$ cat src/rtl/pulse_pkg.sv
// Shared definitions for the reference pulse path: FSM state encoding and a
// counter-width helper used by the filter and holdoff counters.
package pulse_pkg;

    localparam logic [1:0] ENC_IDLE    = 2'd0;
    localparam logic [1:0] ENC_ARMED   = 2'd1;
    localparam logic [1:0] ENC_HOLDOFF = 2'd2;

    typedef enum logic [1:0] {
        ST_IDLE    = ENC_IDLE,
        ST_ARMED   = ENC_ARMED,
        ST_HOLDOFF = ENC_HOLDOFF
    } pulse_state_e;

    // Bits needed to hold any value in 0..max_val (never less than 1).
    function automatic int cnt_width(input int max_val);
        int w;
        w = 1;
        while ((1 << w) <= max_val) begin
            w = w + 1;
        end
        return w;
    endfunction

endpackage

$ cat src/rtl/glitch_filter.sv
// Two-flop synchronizer followed by a persistence filter: the output level only
// changes after the synchronized input has held the new level FILT_LEN cycles.
module glitch_filter
    import pulse_pkg::*;
#(
    parameter int FILT_LEN = 4
) (
    input  logic alg_clk,
    input  logic alg_rst,
    input  logic din,
    output logic dout
);

    localparam int            CNT_W    = cnt_width(FILT_LEN);
    localparam logic [CNT_W-1:0] CNT_LAST = CNT_W'(FILT_LEN - 1);

    logic             r_sync1;
    logic             r_sync2;
    logic             r_level;
    logic [CNT_W-1:0] r_cnt;

    always_ff @(posedge alg_clk) begin
        if (alg_rst) begin
            r_sync1 <= 1'b0;
            r_sync2 <= 1'b0;
            r_level <= 1'b0;
            r_cnt   <= '0;
        end else begin
            r_sync1 <= din;
            r_sync2 <= r_sync1;
            // The FILT_LEN-th consecutive differing sample flips the level.
            if (r_sync2 == r_level) begin
                r_cnt <= '0;
            end else if (r_cnt == CNT_LAST) begin
                r_level <= ~r_level;
                r_cnt   <= '0;
            end else begin
                r_cnt <= r_cnt + CNT_W'(1);
            end
        end
    end

    assign dout = r_level;

endmodule

$ cat src/rtl/ref_pulse_gen.sv
// Turns the asynchronous chopper reference into rate-limited single-cycle pulses,
// measures the spacing between accepted pulses and flags a lost reference.
//
// state   | meaning
// IDLE    | disabled; counters, first-pulse flag and ref_lost held clear
// ARMED   | next candidate rising edge is accepted and emitted as a pulse
// HOLDOFF | HOLDOFF cycles after a pulse; candidate edges are dropped
module ref_pulse_gen
    import pulse_pkg::*;
#(
    parameter int FILT_LEN = 4,
    parameter int HOLDOFF  = 1000,
    parameter int PERIOD_W = 24,
    parameter int TIMEOUT  = 2000000
) (
    input  logic                alg_clk,
    input  logic                alg_rst,
    input  logic                ref_in,
    input  logic                enable,
    output logic                pulse_out,
    output logic [PERIOD_W-1:0] period_out,
    output logic                period_valid,
    output logic                ref_lost
);

    localparam int                HOLD_W    = cnt_width(HOLDOFF);
    localparam logic [HOLD_W-1:0] HOLD_LAST = HOLD_W'(HOLDOFF - 1);
    localparam logic [PERIOD_W-1:0] PER_MAX = '1;
    localparam logic [PERIOD_W-1:0] TO_VAL  = PERIOD_W'(TIMEOUT);

    logic                w_filt;
    logic                r_filt_d;
    logic                r_cand;

    pulse_state_e        r_state;
    logic                r_pulse;
    logic                r_pvalid;
    logic [PERIOD_W-1:0] r_period;
    logic                r_lost;
    logic [PERIOD_W-1:0] r_cnt;
    logic [HOLD_W-1:0]   r_hold;
    logic                r_first;

    glitch_filter #(
        .FILT_LEN (FILT_LEN)
    ) u_filt (
        .alg_clk (alg_clk),
        .alg_rst (alg_rst),
        .din     (ref_in),
        .dout    (w_filt)
    );

    // Candidate edge is registered so the ref_in-to-pulse latency is a fixed
    // FILT_LEN+3 cycles regardless of FSM state.
    always_ff @(posedge alg_clk) begin
        if (alg_rst) begin
            r_filt_d <= 1'b0;
            r_cand   <= 1'b0;
        end else begin
            r_filt_d <= w_filt;
            r_cand   <= w_filt & ~r_filt_d;
        end
    end

    always_ff @(posedge alg_clk) begin
        if (alg_rst) begin
            r_state  <= ST_IDLE;
            r_pulse  <= 1'b0;
            r_pvalid <= 1'b0;
            r_period <= '0;
            r_lost   <= 1'b0;
            r_cnt    <= '0;
            r_hold   <= '0;
            r_first  <= 1'b0;
        end else if (!enable) begin
            r_state  <= ST_IDLE;
            r_pulse  <= 1'b0;
            r_pvalid <= 1'b0;
            r_lost   <= 1'b0;
            r_cnt    <= '0;
            r_hold   <= '0;
            r_first  <= 1'b0;
        end else begin
            r_pulse  <= 1'b0;
            r_pvalid <= 1'b0;

            if (r_state != ST_IDLE) begin
                if (r_cnt != PER_MAX) begin
                    r_cnt <= r_cnt + PERIOD_W'(1);
                end
                if (r_cnt == TO_VAL) begin
                    r_lost <= 1'b1;
                end
            end

            case (r_state)
                ST_IDLE: begin
                    r_state <= ST_ARMED;
                end
                ST_ARMED: begin
                    // Assignments here override the free-running updates above.
                    if (r_cand) begin
                        r_pulse <= 1'b1;
                        r_state <= ST_HOLDOFF;
                        r_hold  <= '0;
                        r_cnt   <= PERIOD_W'(1);
                        r_lost  <= 1'b0;
                        r_first <= 1'b1;
                        if (r_first) begin
                            r_period <= r_cnt;
                            r_pvalid <= 1'b1;
                        end
                    end
                end
                ST_HOLDOFF: begin
                    if (r_hold == HOLD_LAST) begin
                        r_state <= ST_ARMED;
                    end else begin
                        r_hold <= r_hold + HOLD_W'(1);
                    end
                end
                default: begin
                    r_state <= ST_IDLE;
                end
            endcase
        end
    end

    assign pulse_out    = r_pulse;
    assign period_valid = r_pvalid;
    assign period_out   = r_period;
    assign ref_lost     = r_lost;

endmodule

$ cat config.mk
export PLATFORM = asap7
export DESIGN_NAME = ref_pulse_gen
export DESIGN_NICKNAME = d
export VERILOG_FILES = /design/src/rtl/pulse_pkg.sv /design/src/rtl/glitch_filter.sv /design/src/rtl/ref_pulse_gen.sv
export SDC_FILE = /design/constraint.sdc
export NUM_CORES = 1
export LEC_CHECK = 0
export ABC_AREA = 1
export BUFFER_PORTS_ARGS = -buffer_cell BUFx4_ASAP7_75t_R
export CORE_ASPECT_RATIO = 1.75
export CORE_MARGIN = 1
export CORE_UTILIZATION = 56
export CORNER = TC
export CTS_BUF_LIST = BUFx4_ASAP7_75t_R
export DETAILED_ROUTE_END_ITERATION = 8
export HOLD_SLACK_MARGIN = 8.0
export MAX_ROUTING_LAYER = M5
export PLACE_DENSITY = 0.84
export SYNTH_ARGS = -nofsm -noshare
export SYNTH_HDL_FRONTEND = slang
export SYNTH_SLANG_ARGS = --single-unit
$ cat constraint.sdc
# times in ps, capacitances in fF
create_clock -name alg_clk -period 230 [get_ports alg_clk]
set_input_delay 23 -clock alg_clk [delete_from_list [all_inputs] [get_ports alg_clk]]
set_output_delay 23 -clock alg_clk [all_outputs]
set_load 5 [all_outputs]
After elaboration in Yosys (flattened, before gate mapping)
Index checks and enable logic that the tools add are counted.

operators by class
  equality and inequality tests = 10
  bitwise gates (word level) = 7
  muxes and demuxes = 16
  divide/modulo/power cells = 0
  add/subtract/negate cells = 3
  $lt $le $gt $ge = 0
  shift-type cells = 0
  reductions and logical operators = 12
  multipliers = 0

operator list
  kind                                              number
  two-way mux 24 bit                                4
  adder 24 x 1 -> 24 bit (second input constant)    1
  == test 24 x 21 -> 1 bit (second input constant)  1
  != test 24 bit (second input constant)            1
  two-way mux 10 bit                                2
  one-hot mux 10 bit (2 select lines)               1
  adder 10 x 1 -> 10 bit (second input constant)    1
  == test 10 bit (second input constant)            1
  two-way mux 1 bit                                 6
  != test 2 bit (second input constant)             3
  inverter 1 bit                                    6
  one-hot mux 2 bit (3 select lines)                1
  AND reduction 2 bit                               3
  OR reduction 3 bit                                2
  two-way mux 2 bit                                 2
  AND reduction 4 bit                               1
  nonzero test 2 bit                                2
  OR reduction 4 bit                                1
  adder 3 x 1 -> 3 bit (second input constant)      1
  == test 3 x 2 -> 1 bit (second input constant)    1
  AND reduction 3 bit                               1
  == test 2 x 1 -> 1 bit (second input constant)    1
  == test 2 bit (second input constant)             1
  zero test 2 bit                                   1
  other kinds (3)                                   3

storage, ports and cells
  bits in writable memories = 0
  output and inout port bits = 27
  memory bits (read-only) = 0
  memories = 0
  bits in registers = 72
  input port bits = 4
  bits in latches = 0

Logic depth before layout (Yosys ltp)
Gate-level depths: netlist of run 1.

  depth after elaboration = 5
  mapped depth = 9

Modules after synthesis
Synthesis of run 1 repeated with hierarchy kept, for this count alone.

second synthesis, totals
  cells, all modules = 416
  area total of the unflattened synthesis = 52.561 sq um

modules (own cells, without submodules)
  module         area each (sq um)  seq. area each (sq um)  cells each  instances
  ref_pulse_gen  48.814             19.246                  393         1
  glitch_filter  3.747              1.750                   23          1

Worst setup path before layout of run 1
Ideal clock, no wire load.

  path type = register -> register
  start point = register r_cnt[4]
  end point = register r_cnt[2]
  data required time = 209.8 ps
  library setup time = 20.2 ps
  clock period less this slack = 264.6 ps
  buffers on the path = 0
  cell stages (with the launch flop) = 8
  arrival = 244.4 ps
  setup slack = -34.6 ps
  cells stage by stage = DFFHQNx1 -> NOR2x1 -> NAND2x2 -> NOR3x2 -> AOI21x1 -> AND2x4 -> OAI21x1 -> NOR2x2

between the ends
  longest elaborated chain between the ends = 5

RTL lines
  item                    RTL line              RTL
  from (decl)             ref_pulse_gen.sv:40   logic [PERIOD_W-1:0] r_cnt;
  from (signal assigned)  ref_pulse_gen.sv:89   r_cnt <= r_cnt + PERIOD_W'(1);
  != test 24 bit (*)      ref_pulse_gen.sv:88   if (r_cnt != PER_MAX) begin
  two-way mux 24 bit (*)  ref_pulse_gen.sv:88
  two-way mux 24 bit (*)  ref_pulse_gen.sv:87   if (r_state != ST_IDLE) begin
  two-way mux 24 bit      ref_pulse_gen.sv:102  if (r_cand) begin
  two-way mux 24 bit (*)  ref_pulse_gen.sv:96   case (r_state)

Mark *: on every way between the ends. The rest lies on a longest branch, timed or not.
A chain may end at the register's enable or synchronous reset.

Final worst setup path of run 1
  start point = register r_cnt[15]
  end point = register r_cnt[10]

Same word-level chain as after synthesis.

==> results of run 1 <==
[timing repair]
action,4_1_cts,5_1_grt
gates resized for setup,12,31
setup buffers,10,10
gates cloned,0,4
pin swaps,25,32
hold buffers,4,0
hold endpoints to repair,6,0
setup endpoints to repair,56,59
[per-layer routing]
metal / share of wire [%] / wire [µm] / GRT usage [%]
M7: 0 / 0 / -
M5: 3.1 / 32 / 3.37
M6: 0 / 0 / -
M4: 5.1 / 54 / 2.02
M3: 59 / 615 / 21.9
M2: 33 / 346 / 15.8
[report_power, final]
part           internal, W  switching, W  total (W)
Sequential        0.000369    0.00000110   0.000370
Clock            0.0000809      0.000136   0.000217
Combinational    0.0000146     0.0000171  0.0000318
Total             0.000465      0.000154   0.000619
[metrics by stage]
stage	power [W]	utilization [%]
floorplan	0.000405	-
global route	0.000630	76.6
CTS	0.000616	73.3
finish	0.000619	76.6
detailed placement	0.000412	69.6
global placement	0.000412	69.6
[worst max-delay path by stage]
| stage | from | end | slack, ps |
|---|---|---|---|
| after floorplan | r_cnt[0] | r_cnt[2] | -29 |
| after global placement | r_state[0] | r_cnt[12] | -12 |
| after detailed placement | r_hold[1] | r_hold[3] | -19 |
| after CTS | r_state[0] | r_cnt[17] | -11 |
| after global routing | r_cnt[0] | r_cnt[21] | -26 |
| final | r_cnt[15] | r_cnt[10] | -19 |
[flip-flops by register name (all words and copies together) (netlist names)]
signal and cells:
r_hold 10, pulse_out 1, r_first 1, period_out 24
u_filt.r_sync1 1, r_cnt 24, u_filt.dout 1, r_filt_d 1
r_cand 1, r_state 2, ref_lost 1, u_filt.r_cnt 3
u_filt.r_sync2 1, period_valid 1
[cell families (layout without fill, tap and decap cells)]
kind of cell | after synthesis | count (layout)
compound gates | 94 | 94
simple gates | 154 | 154
buf+inv | 79 | 206
xor+xnor | 3 | 3
flops | 72 | 72
[cells in the mapped netlist, types with 8 or more instances]
cell / number
OA211x2: 26
DFFHQNx1: 72
AO21x1: 13
AND2x2: 17
AND3x1: 13
NOR2x1: 38
AOI21x1: 18
NAND2x2: 8
NAND2x1: 46
OAI21x1: 17
OA21x2: 19
INVx1: 63
[critical path, cell delays in order, from the launching register on]
cell and delay, ps:
DFFHQNx1 60, NOR2x1 26, NAND2x2 19, BUFx6f 22
NOR2x2 9, NAND2x1 13, OAI21x1 33, OA21x2 32
AND2x2 20
[cell type report]
| type | instances | share of cell area [%] |
|---|---|---|
| Clock inverter | 6 | 0.657 |
| Multi-Input combinational cell | 251 | 40.8 |
| Tap cell | 92 | 3.90 |
| Clock buffer | 9 | 1.34 |
| Timing Repair Buffer | 126 | 18.5 |
| Inverter | 65 | 4.32 |
| Sequential cell | 72 | 30.5 |
==> results.py, run 1 <==
metrics = {
    "sta": {
        "whs_ps": 10.8,
        "fin_crit_sh_pct": 108,
        "fin_ws_ps": -19.5,
        "setup_viol": 54,
        "fin_crit_ps": 249,
        "skew_ps": 4.53,
        "drv_slew": 0,
        "fmax_ghz": 4.01,
        "slew_headroom_pct": 78.6,
        "rsz0062_at_grt": "yes",
        "worst_pin_slew_ps": 68.6,
        "finalSetupTns_ps": -463,
        "hold_viol_final": 0,
    },
    "layout": {
        "n_antenna_cell": 0,
        "ff_latch_area_um2": 21.0,
        "drive_above_1_share_pct": 49.0,
        "fin_cells": 621,
        "multi_input_area_um2": 28.1,
        "final_common_cell": "BUFx3",
        "layout_common_cells": "75 x BUFx3, 72 x DFFHQNx1, 57 x INVx1, 39 x BUFx4, 36 x NOR2x1",
        "fillers": 397,
        "layout.nets": 529,
        "syn2layout_area_growth_pct": 32.9,
        "finalInstanceArea_um2": 68.8,
    },
    "synthesis": {
        "synth.distinct_cells": 29,
        "synth_compound_area_share_pct": 20.0,
        "synth_top_cell_by_area": "DFFHQNx1",
        "synth_nets": 406,
        "syn_inst": 402,
        "synthAdderAreaFrac_pct": 0,
        "synthTopCellsByArea": "DFFHQNx1 41%, NAND2x1 7.8%, NOR2x1 6.4%",
        "syn_avg_cell_area_um2": 0.129,
        "seq_area_frac_synth_pct": 40.5,
        "ys_ff_latch": 72,
        "synth-simple-area-share_pct": 30.3,
        "synth_warnings": 1,
        "netlist_area_um2": 51.8,
        "ys.flop_type": "DFFHQNx1",
        "synth-async-reset-ratio_pct": 0,
        "synth_top_area_share_pct": 40.5,
        "synth_comb_area_leader": "simple AND/OR/NAND/NOR gates",
        "synth_xor_area_share_pct": 0.929,
    },
    "routing": {
        "drcViolationCount": 0,
        "ant_nets": 0,
        "vias": 3714,
        "wl_um": 1050,
        "drt_first_pass_iters": 3,
        "drt_iter0_drc": 45,
        "vias_per_cell": 5.98,
        "avgRoutedWirePerCell_um": 1.69,
    },
    "critical_path": {
        "required_ps": 281,
        "worstSetupPathType": "register to register",
        "cp_max_fo": 6,
        "reg2reg_depth": 8,
        "reg2reg_to": "r_cnt[10]",
        "regToRegStartpoint": "r_cnt[15]",
        "cp-start-kind": "register",
        "cp.arrival_ps": 301,
        "worst_setup_path_end_kind": "register",
        "reg2reg_slack_ps": -19,
    },
    "placed_design": {
        "place_area_um2": 62.6,
        "globalplace.congestion": 0.544,
        "placed_cells": 579,
        "hpwl_um": 693,
        "pre_cts_ws_ps": -19.5,
        "port_buffers": 30,
    },
    "floorplanning": {
        "fp.dieH_um": 14.7,
        "core_um2": 89.9,
        "initial_utilization_pct": 57.6,
        "ioPinCount": 31,
        "floorplan.rows": 46,
        "die_area_um2": 136,
        "die_w_um": 9.27,
    },
    "power": {
        "leakage_nw": 77.3,
        "peakVddDrop_mv": 3.28,
        "p_per_area_nw_per_um2": 9000,
    },
    "run_status": {
        "violations": "setup timing",
        "outcome": "finished, violations left",
    },
    "global_routing": {
        "grt_overflow_total": 0,
        "grt_max_degree": 27,
        "grt_pass1_wl_um": 1580,
        "grt_use_total_pct": 11.7,
        "first_global_vias": 3613,
    },
    "clocking": {
        "cts.sinks": 72,
        "htreeDepth": 3,
        "cts_buffer_depth": 2,
        "clock_latency_ps": 64,
        "clockRootBuffer": "BUFx4",
        "tritoncts": "done",
        "cts_buffers": 9,
        "clk_transition_reported_paths_ps": 24,
    },
    "hold_path": {
        "holdPathEnd": "u_filt.r_sync2",
        "worstHoldPathType": "input port to register",
        "min_path_cells": 4,
        "min-delay-start": "alg_rst",
    },
    "run": {
        "maxCapViolCount": 0,
    },
}
(Power assumes the default switching activity.)
==> run 2, diff against run 1 <==
--- a/config.mk
+++ b/config.mk
@@ -5,17 +5,16 @@
 export SDC_FILE = /design/constraint.sdc
 export NUM_CORES = 1
 export LEC_CHECK = 0
-export ABC_AREA = 1
 export BUFFER_PORTS_ARGS = -buffer_cell BUFx4_ASAP7_75t_R
 export CORE_ASPECT_RATIO = 1.75
 export CORE_MARGIN = 1
-export CORE_UTILIZATION = 56
+export CORE_UTILIZATION = 55
 export CORNER = TC
 export CTS_BUF_LIST = BUFx4_ASAP7_75t_R
 export DETAILED_ROUTE_END_ITERATION = 8
-export HOLD_SLACK_MARGIN = 8.0
+export HOLD_SLACK_MARGIN = 15.0
 export MAX_ROUTING_LAYER = M5
-export PLACE_DENSITY = 0.84
+export PLACE_DENSITY = 0.83
 export SYNTH_ARGS = -nofsm -noshare
 export SYNTH_HDL_FRONTEND = slang
 export SYNTH_SLANG_ARGS = --single-unit
==> run 2 against run 1 <==
Compared with the run above:
- the flow still finishes with violations (setup timing)
- sequential power barely moved
- fmax fell by 14%
- count of clock-buffer cells in the layout rose by 2
==> results.py, run 2 <==
metrics = {
    "floorplanning": {
        "floorplan.rows": 44,
        "ioPinCount": 31,
        "fp.dieH_um": 14.1,
        "core_um2": 81.5,
        "die_w_um": 8.93,
        "die_area_um2": 126,
        "initial_utilization_pct": 56.7,
    },
    "routing": {
        "wl_um": 946,
        "ant_nets": 0,
        "vias": 3433,
        "drt_iter0_drc": 72,
        "vias_per_cell": 6.22,
        "drcViolationCount": 0,
        "drt_first_pass_iters": 4,
        "avgRoutedWirePerCell_um": 1.71,
    },
    "critical_path": {
        "worstSetupPathType": "register to register",
        "crit_buf_inv": 0,
        "worst_setup_path_end_kind": "register",
        "critPathMaxStageDelay_ps": 60,
        "cp-start-kind": "register",
        "required_ps": 281,
        "cp.arrival_ps": 341,
        "cpLargestDelayFamily": "simple AND/OR/NAND/NOR gates",
        "cp_max_fo": 6,
        "slowest_stage": "OR5x1",
        "cp_cell_sequence": "OR4x1, OR3x2, OR5x1, XOR2x2, AND2x2",
    },
    "synthesis": {
        "synth_top_area_share_pct": 45.4,
        "syn_inst": 341,
        "syn_avg_cell_area_um2": 0.136,
        "ys.flop_type": "DFFHQNx1",
        "synth.distinct_cells": 29,
        "synth_top_cell_by_area": "DFFHQNx1",
        "yosysMostFrequentCell": "DFFHQNx1",
        "synthTopCellsByCount": "72 x DFFHQNx1, 42 x INVx1, 32 x NAND2x1",
        "synth-async-reset-ratio_pct": 0,
        "ys_ff_latch": 72,
        "seq_area_frac_synth_pct": 45.4,
        "synth_nets": 345,
        "synthTopCellsByArea": "DFFHQNx1 45%, OA211x2 7.8%, NAND2x1 6.1%",
        "netlist_area_um2": 46.2,
        "synth_warnings": 1,
    },
    "placed_design": {
        "globalplace.congestion": 0.551,
        "port_buffers": 30,
        "hpwl_um": 612,
        "place_area_um2": 56.5,
    },
    "layout": {
        "syn2layout_area_growth_pct": 36.3,
        "layout_common_cells": "73 x BUFx3, 72 x DFFHQNx1, 41 x BUFx4, 40 x INVx1, 31 x OA211x2",
        "n_antenna_cell": 0,
        "finalInstanceArea_um2": 63.0,
        "drive_above_1_share_pct": 51.9,
        "final_common_cell": "BUFx3",
        "layout.nets": 464,
        "fillers": 385,
    },
    "sta": {
        "fin_crit_ps": 290,
        "drv_slew": 0,
        "rsz0062_at_grt": "yes",
        "fmax_ghz": 3.45,
        "worst_pin_slew_ps": 69.6,
        "slew_headroom_pct": 78.2,
        "setup_viol": 55,
        "fin_crit_sh_pct": 126,
        "skew_ps": 4.30,
        "hold_viol_final": 0,
        "finalSetupTns_ps": -1298,
        "fin_ws_ps": -59.9,
    },
    "power": {
        "p_total_w": 0.000614,
        "net-switching-power_w": 0.000140,
        "p_int_w": 0.000474,
        "p_per_area_nw_per_um2": 9740,
        "peakVddDrop_mv": 2.64,
        "pwr-share-clk_pct": 35.4,
        "switching_share_pct": 22.7,
        "p_comb_share_pct": 4.3,
        "p_seq_share_pct": 60.3,
        "leakage_nw": 74.0,
    },
    "clocking": {
        "cts_buffers": 9,
        "clock_latency_ps": 63,
        "cts.sinks": 72,
        "tritoncts": "done",
        "cts_buffer_depth": 2,
        "clockRootBuffer": "BUFx4",
        "htreeDepth": 3,
        "clk_transition_reported_paths_ps": 23,
    },
    "run_status": {
        "outcome": "finished, violations left",
        "violations": "setup timing",
    },
    "run": {
        "maxCapViolCount": 0,
    },
    "hold_path": {
        "worstHoldPathType": "input port to register",
    },
    "global_routing": {
        "grt_pass1_wl_um": 1480,
        "grt_overflow_total": 0,
        "grt_use_total_pct": 12.2,
        "grt_max_degree": 32,
        "first_global_vias": 3351,
    },
}
## run 2: layer usage
metal,global-route usage [%],wire length (µm),vias to the layer above,share of wire [%]
M1,-,-,1408,-
M2,16.8,306,1844,32
M3,22.3,554,149,59
M4,2.47,54,32,5.7
M5,3.09,30,0,3.2
M6,-,0,0,0
M7,-,0,-,0
## run 2: layout make-up
type,count,area [µm²],area share [%]
clock buffer,11,1.12,1.78
timing repair buffer,125,12.4,19.6
inverter,42,1.88,2.98
sequential,72,21.0,33.3
clock inverter,4,0.277,0.440
tap,88,2.57,4.07
multi-input combinational,210,23.8,37.8
## run 2: kinds of logic after synthesis
group | Yosys count | share of synthesized area [%]
AO/OA/AOI/OAI | 73 | 18.1
AND/OR/NAND/NOR | 123 | 25.0
flip-flops | 72 | 45.4
XOR/XNOR | 13 | 4.51
buffers and inverters | 60 | 7.00
## run 2: final timing paths
| check | startpoint | end | slack, ps | cells after the start |
|---|---|---|---|---|
| setup reg to reg | r_cnt[7] | r_cnt[16] | -60 | 5 |
| hold reg to reg | r_filt_d | r_cand | 54 | 1 |
| setup / recovery | r_cnt[7] | r_cnt[16] | -60 | 5 |
| hold / removal | ref_in | u_filt.r_sync1 | 18 | 4 |
## run 2: power groups by stage
stage / Clock (W) / Combinational, W / Sequential (W)
after CTS: 0.000217 / 0.0000249 / 0.000370
after floorplan: 0 / 0.0000147 / 0.000386
final: 0.000217 / 0.0000264 / 0.000370
after global routing: 0.000228 / 0.0000275 / 0.000370
after global placement: 0 / 0.0000220 / 0.000386
after detailed placement: 0 / 0.0000222 / 0.000386
## run 2: worst min-delay path, stage by stage
cell and delay [ps]:
BUFx2 15, BUFx4 24, BUFx2 18, AND2x2 18
## run 2: stage by stage
stage          hold slack, ps  setup slack, ps  util [%]  instances
6_report                 18.4            -59.9      77.4        552
2_1_floorplan            18.5            -71.5         -        341
5_1_grt                  15.6            -60.5      77.4        552
3_3_place_gp             43.6            -53.9      69.4        504
3_5_place_dp             43.7            -58.3      69.4        504
4_1_cts                  17.6            -55.2      74.6        543
## run 2: timing repair
action / in CTS / in global routing
endpoints found under the hold margin: 5 / 0
gates cloned: 5 / 0
setup endpoints to repair: 53 / 55
hold buffers: 8 / 0
setup buffers: 13 / 11
resized for setup: 22 / 26
pin swaps: 30 / 34
==> run 3, diff against run 2 <==
--- a/config.mk
+++ b/config.mk
@@ -11,10 +11,12 @@
 export CORE_UTILIZATION = 55
 export CORNER = TC
 export CTS_BUF_LIST = BUFx4_ASAP7_75t_R
+export CTS_CLUSTER_SIZE = 28
 export DETAILED_ROUTE_END_ITERATION = 8
 export HOLD_SLACK_MARGIN = 15.0
 export MAX_ROUTING_LAYER = M5
 export PLACE_DENSITY = 0.83
+export REMOVE_ABC_BUFFERS = 1
 export SYNTH_ARGS = -nofsm -noshare
 export SYNTH_HDL_FRONTEND = slang
 export SYNTH_SLANG_ARGS = --single-unit
==> run 3 against run 2 <==
Compared with the run above:
- the flow still finishes with violations (setup timing)
- sequential cell count did not move
- register-to-register slack improved by 5 ps
- design area rose by 2.2%
- final cell count rose by 2.9%
- via count rose by 8.7%
- power rose by 0.76%
- largest power group unchanged
- worst hold slack improved by 6.1 ps
==> results.py, run 3 (synthesis gave the netlist of run 2 again) <==
metrics = {
    "critical_path": {
        "worst_setup_path_end_kind": "register",
        "critical_path_depth": 5,
        "slowest_stage": "DFFHQNx1",
        "cp_cell_sequence": "OR4x2, OR3x2, OR5x1, XOR2x2, AND2x2",
        "cpLargestDelayFamily": "simple AND/OR/NAND/NOR gates",
        "required_ps": 282,
        "cp.arrival_ps": 337,
        "reg2reg_to": "r_cnt[16]",
        "critPathMaxStageDelay_ps": 60,
        "crit_buf_inv": 0,
        "reg2reg_slack_ps": -55,
        "worstSetupPathType": "register to register",
        "cp_max_fo": 7,
        "regToRegStartpoint": "r_cnt[0]",
        "reg2reg_depth": 5,
        "cp-start-kind": "register",
    },
    "global_routing": {
        "grt_overflow_total": 0,
        "use_m4_pct": 2.80,
        "grt-busiest-layer": "M3",
        "use_m3_pct": 24.4,
        "first_global_vias": 3554,
        "use_m2_pct": 18.3,
        "grt_pass1_wl_um": 1610,
        "grt_use_total_pct": 13.3,
        "grt_max_degree": 32,
    },
    "floorplanning": {
        "core_um2": 81.5,
        "fp.dieH_um": 14.1,
        "die_area_um2": 126,
        "die_w_um": 8.93,
        "floorplan.rows": 44,
        "initial_utilization_pct": 56.7,
        "ioPinCount": 31,
    },
    "placed_design": {
        "globalplace.congestion": 0.541,
        "port_buffers": 30,
        "hpwl_um": 634,
    },
    "power": {
        "p_total_w": 0.000618,
        "peakVddDrop_mv": 2.83,
        "p_per_area_nw_per_um2": 9600,
        "leakage_nw": 77.3,
    },
    "routing": {
        "wl_m3_um": 623,
        "drt_first_pass_iters": 4,
        "dr_wl_m4_um": 81,
        "drt_iter0_drc": 81,
        "vias_per_cell": 6.57,
        "vias": 3733,
        "wl_um": 1070,
        "avgRoutedWirePerCell_um": 1.88,
        "drcViolationCount": 0,
        "wl_m2_um": 330,
        "ant_nets": 0,
    },
    "layout": {
        "fillers": 338,
        "utilization_pct": 79.1,
        "layout_common_cells": "82 x BUFx3, 72 x DFFHQNx1, 41 x INVx1, 41 x BUFx4, 31 x OA211x2",
        "n_antenna_cell": 0,
        "drive_above_1_share_pct": 52.9,
        "layout.nets": 480,
        "final_common_cell": "BUFx3",
        "syn2layout_area_growth_pct": 39.4,
    },
    "sta": {
        "slew_headroom_pct": 74.2,
        "hold_viol_final": 0,
        "skew_ps": 4.29,
        "fin_crit_sh_pct": 124,
        "finalSetupTns_ps": -1357,
        "fin_crit_ps": 285,
        "drv_slew": 0,
        "rsz0062_at_grt": "yes",
        "setup_viol": 56,
        "fmax_ghz": 3.51,
        "fin_ws_ps": -55.3,
        "worst_pin_slew_ps": 82.6,
    },
    "clocking": {
        "clk_transition_reported_paths_ps": 24,
        "clock_latency_ps": 64,
        "cts_buffers": 9,
        "cts.sinks": 72,
        "cts_buffer_depth": 2,
        "htreeDepth": 3,
        "tritoncts": "done",
        "clockRootBuffer": "BUFx4",
    },
    "hold_path": {
        "holdPathEnd": "r_filt_d",
        "min_path_cells": 5,
        "min-delay-start": "alg_rst",
        "worstHoldPathType": "input port to register",
    },
    "run": {
        "maxCapViolCount": 0,
    },
    "run_status": {
        "violations": "setup timing",
        "outcome": "finished, violations left",
    },
}
[run 3: changes by cell type in the layout (fill, tap and decap cells not counted), sizes merged]
cell	delta
BUF	+16
[run 3: worst max path at each step]
stage,startpoint,endpoint,slack (ps)
2_1_floorplan,r_state[0],period_out[0],-142
3_3_place_gp,r_cnt[7],r_cnt[16],-54
3_5_place_dp,r_cnt[7],r_cnt[16],-58
4_1_cts,r_cnt[7],r_cnt[16],-57
5_1_grt,r_cnt[4],r_cnt[18],-61
6_report,r_cnt[0],r_cnt[16],-55
[run 3: layout make-up]
type	count	area [µm²]	area share [%]
inverter	42	1.87	2.90
sequential	72	21.0	32.6
clock buffer	11	1.12	1.74
multi-input combinational	210	23.6	36.7
clock inverter	4	0.277	0.430
tap	88	2.57	3.98
timing repair buffer	141	14.0	21.7
[run 3: power breakdown]
part | total, W | switching [W] | internal, W
clock network | 0.000219 | 0.000128 | 0.0000915
registers | 0.000370 | 0.000000796 | 0.000369
logic | 0.0000290 | 0.0000142 | 0.0000148
total | 0.000618 | 0.000143 | 0.000475
[run 3: repair_timing]
action,4_1_cts,5_1_grt
resized for setup,35,19
hold buffers,8,1
setup endpoints to repair,58,59
setup buffers,22,15
pin swaps,27,25
cloned,5,1
hold endpoints to repair,5,1
[run 3: metrics by stage]
| step | area, µm² | setup WS [ps] | std cells | hold WS, ps |
|---|---|---|---|---|
| floorplan | 44.8 | -142 | 323 | 18.5 |
| global placement | 56.6 | -53.7 | 507 | 43.5 |
| detailed placement | 56.6 | -57.8 | 507 | 44.2 |
| CTS | 62.5 | -57.2 | 556 | 17.4 |
| global route | 64.4 | -60.9 | 568 | 21.6 |
| finish | 64.4 | -55.3 | 568 | 24.5 |
[run 3: metal layers]
layer / share of wire (%) / vias up
M1: - / 1440
M2: 31 / 2016
M3: 58 / 231
M4: 7.6 / 46
M5: 3.1 / 0
M6: 0 / 0
M7: 0 / -
[run 3: tightest hold or removal path: stages]
cell,delay (ps)
BUFx2,13
BUFx2,15
BUFx4,22
BUFx2,19
NOR2x1,10
